File: config.mk
export PLATFORM = asap7
export DESIGN_NAME = mem_addr_arbiter
export DESIGN_NICKNAME = d
export VERILOG_FILES = /design/src/rtl/mem_addr_arbiter.sv
export SDC_FILE = /design/constraint.sdc
export NUM_CORES = 1
export LEC_CHECK = 0
export BUFFER_PORTS_ARGS = -buffer_cell BUFx2_ASAP7_75t_R
export CORE_MARGIN = 1.2
export CORE_UTILIZATION = 25
export CORNER = WC
export DETAILED_ROUTE_END_ITERATION = 7
export HOLD_SLACK_MARGIN = 10.0
export PLACE_DENSITY = 0.5
export SYNTH_ARGS = -nofsm -noshare
export SYNTH_HDL_FRONTEND = slang
export SYNTH_SLANG_ARGS = --single-unit
File: constraint.sdc
# times in ps, capacitances in fF
create_clock -name i_clk -period 845 [get_ports i_clk]
set_input_delay 0 -clock i_clk [delete_from_list [all_inputs] [get_ports i_clk]]
set_output_delay 0 -clock i_clk [all_outputs]
set_load 5 [all_outputs]
File: src/rtl/mem_addr_arbiter.sv
// mem_addr_arbiter
//   Shares one memory port between instruction fetch and load/store.
//   Grants one requester at a time, registers the address-mux select and
//   write enable at grant, and runs a req/ack handshake with memory.
//   Data normally wins a collision; after STARVE_MAX consecutive data
//   grants taken while fetch was waiting, fetch is forced through.
//
//   Optional build macro: MEM_ARB_TIMEOUT_EN
//     defined   -> watchdog aborts an access after TIMEOUT_CYCLES cycles
//                  without i_mem_ack (o_timeout + owner's done pulse)
//     undefined -> waits for ack indefinitely, o_timeout tied low
//
// Ports
//   i_clk, i_arst        clock (rising), async active-high reset
//   i_fetch_req          fetch request (level)
//   o_fetch_done         fetch complete, 1-cycle pulse
//   i_data_req           load/store request (level)
//   i_data_we            1 = store, sampled at data grant
//   o_data_done          data access complete, 1-cycle pulse
//   o_addr_sel           address mux select: 0 fetch, 1 data
//   o_mem_req            memory request, held until ack
//   o_mem_we             memory write enable, valid with o_mem_req
//   i_mem_ack            memory completion pulse
//   o_busy               access in progress
//   o_timeout            access aborted by watchdog, 1-cycle pulse
//
// state | meaning
// IDLE  | no access in flight, arbitrate requests
// FETCH | fetch access waiting for ack
// DATA  | load/store access waiting for ack

module mem_addr_arbiter #(
  parameter int STARVE_MAX     = 3,
  parameter int TIMEOUT_CYCLES = 64
) (
  input  logic i_clk,
  input  logic i_arst,
  input  logic i_fetch_req,
  output logic o_fetch_done,
  input  logic i_data_req,
  input  logic i_data_we,
  output logic o_data_done,
  output logic o_addr_sel,
  output logic o_mem_req,
  output logic o_mem_we,
  input  logic i_mem_ack,
  output logic o_busy,
  output logic o_timeout
);

  typedef enum logic [1:0] {IDLE, FETCH, DATA} state_t;

  localparam logic [3:0] STARVE_LIM = 4'(STARVE_MAX);

  state_t     state_q, state_d;
  logic [3:0] starve_q, starve_d;
  logic       we_q, we_d;
  logic       sel_q, sel_d;
  logic       tmo_hit;
  logic       fetch_forced;

`ifdef MEM_ARB_TIMEOUT_EN
  localparam int TW = $clog2(TIMEOUT_CYCLES);
  localparam logic [TW-1:0] TMO_LAST = TW'(TIMEOUT_CYCLES - 1);

  logic [TW-1:0] tmo_cnt_q;

  // Held at zero in IDLE, so every grant starts counting from the first
  // access cycle; the count reaches TMO_LAST on the TIMEOUT_CYCLES-th
  // cycle without ack.
  always_ff @(posedge i_clk or posedge i_arst) begin
    if (i_arst)
      tmo_cnt_q <= '0;
    else if (state_q == IDLE)
      tmo_cnt_q <= '0;
    else if (!i_mem_ack)
      tmo_cnt_q <= tmo_cnt_q + TW'(1);
  end

  assign tmo_hit = (state_q != IDLE) && (tmo_cnt_q == TMO_LAST);
`else
  // Watchdog not built; the expression is constant 0.
  assign tmo_hit = (TIMEOUT_CYCLES < 0);
`endif

  assign fetch_forced = i_fetch_req && (starve_q == STARVE_LIM);
  assign o_addr_sel   = sel_q;

  always_ff @(posedge i_clk or posedge i_arst) begin
    if (i_arst) begin
      state_q  <= IDLE;
      starve_q <= '0;
      we_q     <= 1'b0;
      sel_q    <= 1'b0;
    end else begin
      state_q  <= state_d;
      starve_q <= starve_d;
      we_q     <= we_d;
      sel_q    <= sel_d;
    end
  end

  always_comb begin
    state_d      = state_q;
    starve_d     = starve_q;
    we_d         = we_q;
    sel_d        = sel_q;
    o_mem_req    = 1'b0;
    o_busy       = 1'b0;
    o_mem_we     = 1'b0;
    o_fetch_done = 1'b0;
    o_data_done  = 1'b0;
    o_timeout    = 1'b0;

    case (state_q)
      IDLE: begin
        // Ack in IDLE is ignored. Select holds between accesses.
        if (i_data_req && !fetch_forced) begin
          state_d = DATA;
          sel_d   = 1'b1;
          we_d    = i_data_we;
          if (i_fetch_req && (starve_q != STARVE_LIM))
            starve_d = starve_q + 4'd1;
        end else if (i_fetch_req) begin
          state_d  = FETCH;
          sel_d    = 1'b0;
          we_d     = 1'b0;
          starve_d = '0;
        end
      end
      FETCH: begin
        o_mem_req = 1'b1;
        o_busy    = 1'b1;
        if (i_mem_ack || tmo_hit) begin
          o_fetch_done = 1'b1;
          o_timeout    = !i_mem_ack;
          state_d      = IDLE;
        end
      end
      DATA: begin
        o_mem_req = 1'b1;
        o_busy    = 1'b1;
        o_mem_we  = we_q;
        if (i_mem_ack || tmo_hit) begin
          o_data_done = 1'b1;
          o_timeout   = !i_mem_ack;
          state_d     = IDLE;
        end
      end
      default: state_d = IDLE;
    endcase
  end

endmodule

==> parameters.txt, run 1 <==
Parameter                              Value

Floorplanning
  Number of placement rows ... 19
  Starting utilization of the core area ... 26.6%
  Die Outline Area ... 60.9 µm²
  Core area ... 27.4 µm²
  Die width ... 7.81 µm
  Count of boundary I/O pins ... 13
  Die Ht ... 7.81 µm

Finish
  Number of nets in the finished design ... 89
  P&R area growth vs syn ... 33.3%
  Ant. Diodes ... 0
  Fraction of final layout cells sized beyond drive strength 1 ... 34.6%

Synth
  FF+latch count, synth ... 8
  Top post-synthesis cells by area ... DFFASRHQNx1_ASAP7_75t_R 42%, AO21x1_ASAP7_75t_R 8.4%, AND3x1_ASAP7_75t_R 7.2%
  Dominant combinational cell family by area after synthesis ... simple AND/OR/NAND/NOR gates
  Post-synthesis instance total ... 59
  Synthesized-area fraction occupied by and/or/nand/nor cells ... 21.8%
  Parity-gate share of the synthesized area counting xor and xnor cells ... 2.20%
  Compound-Gate Fraction of Synth Area ... 18.0%
  Share of synthesized cell area in full adder, half adder and majority cells ... 0%
  Average size of a mapped cell ... 0.124 µm²
  Total of warnings raised by yosys ... 1
  Dominant cell by count in the synthesized netlist ... INVx1_ASAP7_75t_R
  Post-Synthesis Cell Area ... 7.31 µm²
  Dominant cell type by area after synthesis ... DFFASRHQNx1_ASAP7_75t_R
  Share of the synthesized area in the top cell type ... 41.5%
  Fraction of the yosys area taken by sequential cells ... 41.5%
  Share of async-settable or async-resettable flops after synthesis ... 100%
  Netlist cell types ... 19
  Most used DFF post-synth ... DFFASRHQNx1_ASAP7_75t_R
  Post-synth top cells ... 11 x INVx1_ASAP7_75t_R, 8 x DFFASRHQNx1_ASAP7_75t_R, 7 x AO21x1_ASAP7_75t_R

Route
  Iteration-0 DRC Markers ... 21
  Remaining antenna violation count after routing ... 0
  Wire per inst ... 1.08 µm
  Final Routed Wirelength ... 129 µm
  Routed M2 length ... 58 µm
  Via count of the routed design ... 533
  DRC violations left ... 0
  Via density per instance ... 4.48
  Total M3 wirelength after detailed routing ... 52 µm
  Number of iterations in the first detailed-routing pass ... 3
  M4 wire len ... 15 µm

Global route
  Remaining global-route overflow ... 0
  Vias in the first global route ... 527
  First-pass GRT wire length ... 215 µm
  Largest net degree at the start of global routing ... 11
  Total global-route track usage ... 2.84%

Power and ir drop
  Worst IR drop on VDD ... 2180 µV
  Leakage ... 82.9 nW
  Power density of the placed cells ... 4630 nW/µm²
  Final Power ... 0.0000450 W

Worst setup path
  Kind of start point of the critical path ... flip-flop
  Crit path DAT ... 320 ps
  Critical path type ... flip-flop to output port
  Slack of the worst reg-to-reg path ... 527 ps
  Worst R2R End ... starve_q[3]
  Required time of the critical path ... 845 ps
  Maximum fanout along the worst path ... 9
  Endpoint type of the worst setup path ... output port
  Startpoint of the worst register-to-register path ... state_q[0]
  R2R cell count ... 3

Clock network
  Post-CTS repair timing setup buffer count ... 0
  Root Driver ... BUFx2_ASAP7_75t_R
  Clock-pin slew on the worst setup and hold paths ... 23 ps
  TritonCTS clock tree ... built
  Clock net sink count ... 8
  CTS Buffer Depth ... 2
  Clock latency at the later pin of the worst-skew pair ... 54 ps
  Number of buffers created by CTS ... 3
  CTS H-Tree Depth ... 1

Placement
  Number of port buffers ... 11
  Global placement routability congestion ... 0.446
  Final HPWL from detailed placement ... 101 µm

Outcome
  Run status ... finished, final reports clean

Timing
  Unrepaired setup endpoints after global routing ... false
  Transition at the pin with the smallest max-transition slack ... 121 ps
  Setup clock skew after layout ... 2.76 ps
  Highest achievable clock rate ... 3120 MHz
  Crit path time final ... 320 ps
  Final Max Slew Viols ... 0
  Final setup violation count ... 0
  Final Cycle Share ... 37.9%
  Number of hold-slack violations in the final timing report ... 0
  Setup TNS ... 0 ps
  Max_slew headroom ... 62.2%

Hold path
  Class of the worst hold path ... primary input to flip-flop
  Hold endpoint ... starve_q[0]
  Startpoint of the lowest-slack hold path ... i_fetch_req
  Hold-critical path depth ... 3

Run
  Maximum Capacitance Violations ... 0
## what timing repair did
| action | in CTS | in global routing |
|---|---|---|
| hold endpoints to repair | 11 | 0 |
| gates resized for setup | 0 | 0 |
| hold buffers | 8 | 0 |
| endpoints found under the setup margin | 0 | 0 |
## per-stage QoR
stage	worst slack, ps	cells	hold WS (ps)	cell area [µm²]	util [%]
after detailed placement	529	108	34.1	8.94	32.6
after global routing	510	119	12.2	9.74	35.5
final	525	119	12.2	9.74	35.5
after CTS	522	119	11.4	9.74	35.5
after global placement	531	108	33.2	8.94	32.6
after floorplan	565	66	-1.98	7.61	-
## flip-flops by register name, summed over array words and instances (netlist names)
name and cells:
starve_q 4, state_q 2, o_addr_sel 1, we_q 1
## worst max path at each step
stage,startpoint,end,slack (ps),cells after the start
CTS,state_q[1],o_data_done,522,3
global placement,state_q[0],starve_q[3],531,3
floorplan,starve_q[2],o_addr_sel,565,4
finish,state_q[1],o_data_done,525,3
detailed placement,state_q[0],starve_q[3],529,3
global route,state_q[1],o_mem_we,510,3
## layer usage
metal | vias up | share of wire, % | GRT usage [%]
M2 | 273 | 45 | 6.06
M1 | 231 | - | -
M3 | 22 | 40 | 4.64
M6 | 0 | 0 | 0
M7 | - | 0 | 0
M5 | 0 | 3.1 | 1.13
M4 | 7 | 12 | 2.34
## power by group
part	internal (W)	switching, W	total, W	leakage [nW]
registers	0.0000114	0.00000404	0.0000154	16.8
logic	0.0000109	0.0000130	0.0000240	63.2
clock network	0.00000282	0.00000284	0.00000566	2.83
## critical path, cell delays in order (launching register included)
cell                     delay (ps)
DFFASRHQNx1_ASAP7_75t_R         136
INVx1_ASAP7_75t_R                42
AND3x1_ASAP7_75t_R               44
BUFx2_ASAP7_75t_R                43
## cell families (layout without fill, tap and decap cells)
group / Yosys count / count (layout)
AOI/OAI and AO/OA: 13 / 13
other: 2 / 9
and+or+nand+nor: 16 / 16
DFF: 8 / 8
xor gates and xnor gates: 1 / 1
buffers and inverters: 19 / 34
## area by class of cell
class / instances / area (µm²)
tie: 9 / 0.394
timing repair buffer: 19 / 1.39
fill: 159 / 17.7
inverter: 12 / 0.539
tap: 38 / 1.11
clock buffer: 3 / 0.219
sequential: 8 / 3.03
multi-input combinational: 30 / 3.06
## cell usage in the layout, fill, tap and decap left out
cell                     count
BUFx2_ASAP7_75t_R           22
INVx1_ASAP7_75t_R           11
DFFASRHQNx1_ASAP7_75t_R      8
TIEHIx1_ASAP7_75t_R          8
AO21x1_ASAP7_75t_R           7
AND3x1_ASAP7_75t_R           6
AO32x1_ASAP7_75t_R           4
AND4x2_ASAP7_75t_R           2
AND2x2_ASAP7_75t_R           2
OAI21x1_ASAP7_75t_R          2
AND4x1_ASAP7_75t_R           2
NAND3x1_ASAP7_75t_R          1
NOR2x1_ASAP7_75t_R           1
INVx2_ASAP7_75t_R            1
OR5x1_ASAP7_75t_R            1
OR3x1_ASAP7_75t_R            1
XOR2x2_ASAP7_75t_R           1
TIELOx1_ASAP7_75t_R          1
Power figures use the tool's default switching activity.
==> run 2, diff against run 1 <==
Settings changed: PLACE_DENSITY 0.5 to 0.51.
Clock period 845 ps to 270 ps, I/O delays scaled along.
==> parameters.txt, run 2 (synthesis gave the netlist of run 1 again) <==
Parameter                              Value

Outcome
  Run status ... complete, but fails checks
  Violated checks ... negative setup slack

Timing
  Final Cycle Share ... 107%
  Highest achievable clock rate ... 3470 MHz
  Final Max Slew Viols ... 0
  Max_slew headroom ... 65.6%
  Final worst slack ... -18.2 ps
  Unrepaired setup endpoints after global routing ... true
  Setup clock skew after layout ... 3.73 ps
  Transition at the pin with the smallest max-transition slack ... 110 ps
  Setup TNS ... -160 ps
  Final setup violation count ... 12
  Crit path time final ... 288 ps
  Number of hold-slack violations in the final timing report ... 0

Power and ir drop
  Leakage ... 112 nW
  Worst IR drop on VDD ... 7620 µV
  Power density of the placed cells ... 15,600 nW/µm²

Finish
  Fraction of final layout cells sized beyond drive strength 1 ... 47.4%
  Largest registers ... starve_q: 4 flops, state_q: 2 flops
  Most used cells in the layout excluding fill and tap cells ... 26 x BUFx2_ASAP7_75t_R, 9 x INVx1_ASAP7_75t_R, 8 x DFFASRHQNx1_ASAP7_75t_R, 8 x TIEHIx1_ASAP7_75t_R
  Number of nets in the finished design ... 103
  Max reg flops ... 4
  P&R area growth vs syn ... 52.5%
  Most common cell after layout, fill and taps aside ... BUFx2_ASAP7_75t_R
  Non-filler instance count after layout ... 133
  Ant. Diodes ... 0
  Register name with the most flops ... starve_q

Placement
  Number of port buffers ... 11
  Final HPWL from detailed placement ... 123 µm
  Global placement routability congestion ... 0.445
  Cell total after placement ... 116

Clock network
  Clock net sink count ... 8
  Clock-pin slew on the worst setup and hold paths ... 25 ps
  Root Driver ... BUFx2_ASAP7_75t_R
  CTS H-Tree Depth ... 1
  Clock latency at the later pin of the worst-skew pair ... 55 ps
  TritonCTS clock tree ... built
  CTS Buffer Depth ... 2
  Number of buffers created by CTS ... 3

Global route
  Largest net degree at the start of global routing ... 9
  First-pass GRT wire length ... 252 µm
  Vias in the first global route ... 602
  Remaining global-route overflow ... 0
  Total global-route track usage ... 3.38%

Floorplanning
  Number of placement rows ... 19
  Starting utilization of the core area ... 26.6%
  Count of boundary I/O pins ... 13
  Die Ht ... 7.81 µm
  Die Outline Area ... 60.9 µm²
  Die width ... 7.81 µm
  Core area ... 27.4 µm²

Route
  Highest Signal Layer ... M5
  Iteration-0 DRC Markers ... 9
  Number of iterations in the first detailed-routing pass ... 2
  DRC violations left ... 0
  Via count of the routed design ... 620
  Routed M2 length ... 60 µm
  M4 wire len ... 15 µm
  Final Routed Wirelength ... 158 µm
  Remaining antenna violation count after routing ... 0
  Wire per inst ... 1.19 µm
  Total M3 wirelength after detailed routing ... 73 µm
  Via density per instance ... 4.66

Worst setup path
  Endpoint type of the worst setup path ... flip-flop
  Cell-by-cell listing of the critical path ... BUFx2, AND4x2, AND4x1, AO21x1
  Critical Path Slowest Stage Cell ... DFFASRHQNx1_ASAP7_75t_R
  Critical path type ... flip-flop to flip-flop
  Maximum fanout along the worst path ... 4
  Kind of start point of the critical path ... flip-flop
  Total buffers and inverters traversed by the critical path ... 1
  R2R cell count ... 4
  Slowest Stage Delay on Critical Path ... 89 ps
  Crit path DAT ... 315 ps
  Cell count along the critical path ... 4
  Startpoint of the worst register-to-register path ... state_q[0]
  Slack of the worst reg-to-reg path ... -18 ps
  Required time of the critical path ... 297 ps
  Worst R2R End ... starve_q[2]
  Top delay family on crit path ... simple AND/OR/NAND/NOR gates

Run
  Maximum Capacitance Violations ... 0

Hold path
  Class of the worst hold path ... primary input to asynchronous set/reset pin
==> run 2: changes by cell type in the layout (fill, tap and decap cells not counted) <==
cell,previous run,this run
AND3x1_ASAP7_75t_R,6,5
AND3x2_ASAP7_75t_R,0,1
BUFx2_ASAP7_75t_R,22,26
BUFx3_ASAP7_75t_R,0,7
BUFx6f_ASAP7_75t_R,0,3
INVx1_ASAP7_75t_R,11,9
INVx2_ASAP7_75t_R,1,2
INVx3_ASAP7_75t_R,0,1
==> run 2: worst min-delay path, delay by kind of cell <==
kind / cells / cell delay [ps]
buffers and inverters: 4 / 123
==> run 2: layer usage <==
layer	GRT usage [%]	vias to the layer above
M7	0	-
M3	6.65	25
M6	0	0
M1	-	259
M2	6.48	328
M5	2.40	0
M4	1.10	8
==> run 2: how the worst max path moves through the flow <==
stage	start	endpoint	slack (ps)
2_1_floorplan	starve_q[2]	o_addr_sel	-10
3_3_place_gp	state_q[0]	we_q	-5
3_5_place_dp	state_q[0]	we_q	-11
4_1_cts	state_q[1]	o_busy	-18
5_1_grt	state_q[1]	o_busy	-26
6_report	state_q[0]	starve_q[2]	-18
==> run 2: through the flow <==
step	cell area [µm²]	setup WS [ps]	util (%)	total power [W]	hold slack [ps]
2_1_floorplan	7.61	-9.81	-	0.000117	-1.98
3_3_place_gp	9.52	-4.70	34.7	0.000127	34.0
3_5_place_dp	9.52	-10.7	34.7	0.000128	34.5
4_1_cts	10.9	-18.3	39.7	0.000170	19.7
5_1_grt	11.1	-26.5	40.6	0.000181	20.9
6_report	11.1	-18.2	40.6	0.000173	19.5
==> run 2: where the power goes <==
group / internal, W / total (W) / switching [W]
registers: 0.0000356 / 0.0000407 / 0.00000505
logic: 0.0000584 / 0.000115 / 0.0000561
clock network: 0.00000883 / 0.0000180 / 0.00000920
==> run 2: repair_timing <==
| item | 4_1_cts | 5_1_grt |
|---|---|---|
| pin swaps | 2 | 1 |
| endpoints found under the setup margin | 9 | 13 |
| resized for setup | 15 | 2 |
| endpoints found under the hold margin | 12 | 0 |
| setup buffers | 4 | 3 |
| gates cloned | 0 | 0 |
| hold buffers | 7 | 0 |
==> run 2: cell type report <==
| class | instances | area, µm² |
|---|---|---|
| Multi-Input combinational cell | 30 | 3.08 |
| Tap cell | 38 | 1.11 |
| Timing Repair Buffer | 33 | 2.73 |
| Sequential cell | 8 | 3.03 |
| Tie cell | 9 | 0.394 |
| Clock buffer | 3 | 0.219 |
| Inverter | 12 | 0.583 |
| Fill cell | 152 | 16.3 |
==> run 3, diff against run 2 <==
Settings changed: BUFFER_PORTS_ARGS -buffer_cell BUFx2_ASAP7_75t_R to default, DONT_BUFFER_PORTS from default to 1, PLACE_DENSITY 0.51 to 0.47.
==> parameters.txt, run 3 (synthesis gave the netlist of run 1 again) <==
Parameter                              Value

Route
  Number of iterations in the first detailed-routing pass ... 2
  Total M3 wirelength after detailed routing ... 63 µm
  Final Routed Wirelength ... 153 µm
  Iteration-0 DRC Markers ... 9
  M4 wire len ... 15 µm
  Via density per instance ... 4.79
  Wire per inst ... 1.26 µm
  Highest Signal Layer ... M5
  Via count of the routed design ... 579
  Remaining antenna violation count after routing ... 0
  Routed M2 length ... 65 µm
  DRC violations left ... 0

Clock network
  CTS H-Tree Depth ... 1
  Clock net sink count ... 8
  Clock-pin slew on the worst setup and hold paths ... 24 ps
  CTS Buffer Depth ... 2
  Clock latency at the later pin of the worst-skew pair ... 55 ps
  Root Driver ... BUFx2_ASAP7_75t_R
  Number of buffers added to fix hold violations after cts ... 8
  Number of buffers created by CTS ... 3
  TritonCTS clock tree ... built

Finish
  Most common cell after layout, fill and taps aside ... BUFx2_ASAP7_75t_R
  Largest registers ... starve_q: 4 flops, state_q: 2 flops
  Number of nets in the finished design ... 91
  P&R area growth vs syn ... 47.1%
  Count of filler cells inserted in the layout ... 142
  Most used cells in the layout excluding fill and tap cells ... 16 x BUFx2_ASAP7_75t_R, 10 x INVx1_ASAP7_75t_R, 8 x DFFASRHQNx1_ASAP7_75t_R, 8 x TIEHIx1_ASAP7_75t_R, 7 x AO21x1_ASAP7_75t_R
  Ant. Diodes ... 0
  Fraction of final layout cells sized beyond drive strength 1 ... 43.4%
  Register name with the most flops ... starve_q
  Max reg flops ... 4

Timing
  Final worst slack ... -14.0 ps
  Number of hold-slack violations in the final timing report ... 6
  Unrepaired setup endpoints after global routing ... true
  Final setup violation count ... 8
  Setup clock skew after layout ... 3.01 ps
  Final Cycle Share ... 105%
  Crit path time final ... 284 ps
  Highest achievable clock rate ... 3520 MHz
  Final Max Slew Viols ... 0
  Hold Worst Slack ... -38.6 ps
  Max_slew headroom ... 81.9%
  Transition at the pin with the smallest max-transition slack ... 57.9 ps

Worst setup path
  Maximum fanout along the worst path ... 4
  Kind of start point of the critical path ... flip-flop
  Required time of the critical path ... 299 ps
  Critical path type ... flip-flop to flip-flop
  Endpoint type of the worst setup path ... flip-flop
  Crit path DAT ... 313 ps

Placement
  Final HPWL from detailed placement ... 120 µm
  Pre-CTS worst setup slack ... -6.03 ps
  Global placement routability congestion ... 0.449
  Number of port buffers ... 0

Floorplanning
  Core area ... 27.4 µm²
  Number of placement rows ... 19
  Count of boundary I/O pins ... 13
  Starting utilization of the core area ... 26.6%
  Die width ... 7.81 µm
  Die Ht ... 7.81 µm
  Die Outline Area ... 60.9 µm²

Power and ir drop
  Final Power ... 0.000162 W
  Leakage ... 103 nW
  Power density of the placed cells ... 15,100 nW/µm²
  Worst IR drop on VDD ... 7420 µV

Global route
  Total global-route track usage ... 3.55%
  Largest net degree at the start of global routing ... 9
  Vias in the first global route ... 589
  First-pass GRT wire length ... 265 µm
  Remaining global-route overflow ... 0

Hold path
  Class of the worst hold path ... primary input to flip-flop

Run
  Maximum Capacitance Violations ... 0

Outcome
  Run status ... complete, but fails checks
  Violated checks ... negative hold slack, negative setup slack
## run 3: power by group
| part | total (W) | internal (W) | switching, W |
|---|---|---|---|
| clock network | 0.0000179 | 0.00000882 | 0.00000910 |
| logic | 0.000103 | 0.0000490 | 0.0000544 |
| registers | 0.0000405 | 0.0000356 | 0.00000493 |
## run 3: final timing paths
path                              from           to  slack (ps)  cells past startpoint
max reg2reg                 state_q[0]  starve_q[3]         -14                      4
max                         state_q[0]  starve_q[3]         -14                      4
min                        i_fetch_req         we_q         -39                      2
min reg2reg                 o_addr_sel   o_addr_sel         101                      2
max in group asynchronous       i_arst   state_q[0]         217                      5
min in group asynchronous       i_arst  starve_q[1]          31                      5
## run 3: what timing repair did
action / in CTS / in global routing
setup buffers: 5 / 0
pin swaps: 8 / 5
endpoints found under the hold margin: 16 / 7
gates resized for setup: 14 / 4
endpoints found under the setup margin: 10 / 13
## run 3: metrics by stage
step                      util [%]  cell area, µm²  TNS, ps  std cells  hold slack (ps)
after detailed placement      31.8            8.72    -16.0        105             9.14
after CTS                     38.7            10.6    -87.9        121            -40.9
final                         39.2            10.7    -79.3        121            -38.6
after global routing          39.2            10.7     -184        121            -41.0
after floorplan                  -            7.61    -39.1         66            -1.98
after global placement        31.8            8.72    -15.0        105             8.91
## run 3: metal layers
metal,GRT usage (%),vias up
M7,0,-
M2,7.78,308
M1,-,234
M3,5.96,29
M6,0,0
M5,2.12,0
M4,1.79,8
## run 3: area by class of cell
class | count | area (µm²) | share of cell area (%)
Timing Repair Buffer | 21 | 1.82 | 17.0
Tie cell | 9 | 0.394 | 3.66
Sequential cell | 8 | 3.03 | 28.2
Tap cell | 38 | 1.11 | 10.3
Clock buffer | 3 | 0.219 | 2.04
Multi-Input combinational cell | 30 | 3.62 | 33.6
Inverter | 12 | 0.554 | 5.16
## run 3: worst max-delay path: stages, from the launching register on
cell and delay [ps]:
DFFASRHQNx1_ASAP7_75t_R 91, BUFx3_ASAP7_75t_R 35, AND4x2_ASAP7_75t_R 59, AND4x1_ASAP7_75t_R 48, AO21x1_ASAP7_75t_R 25
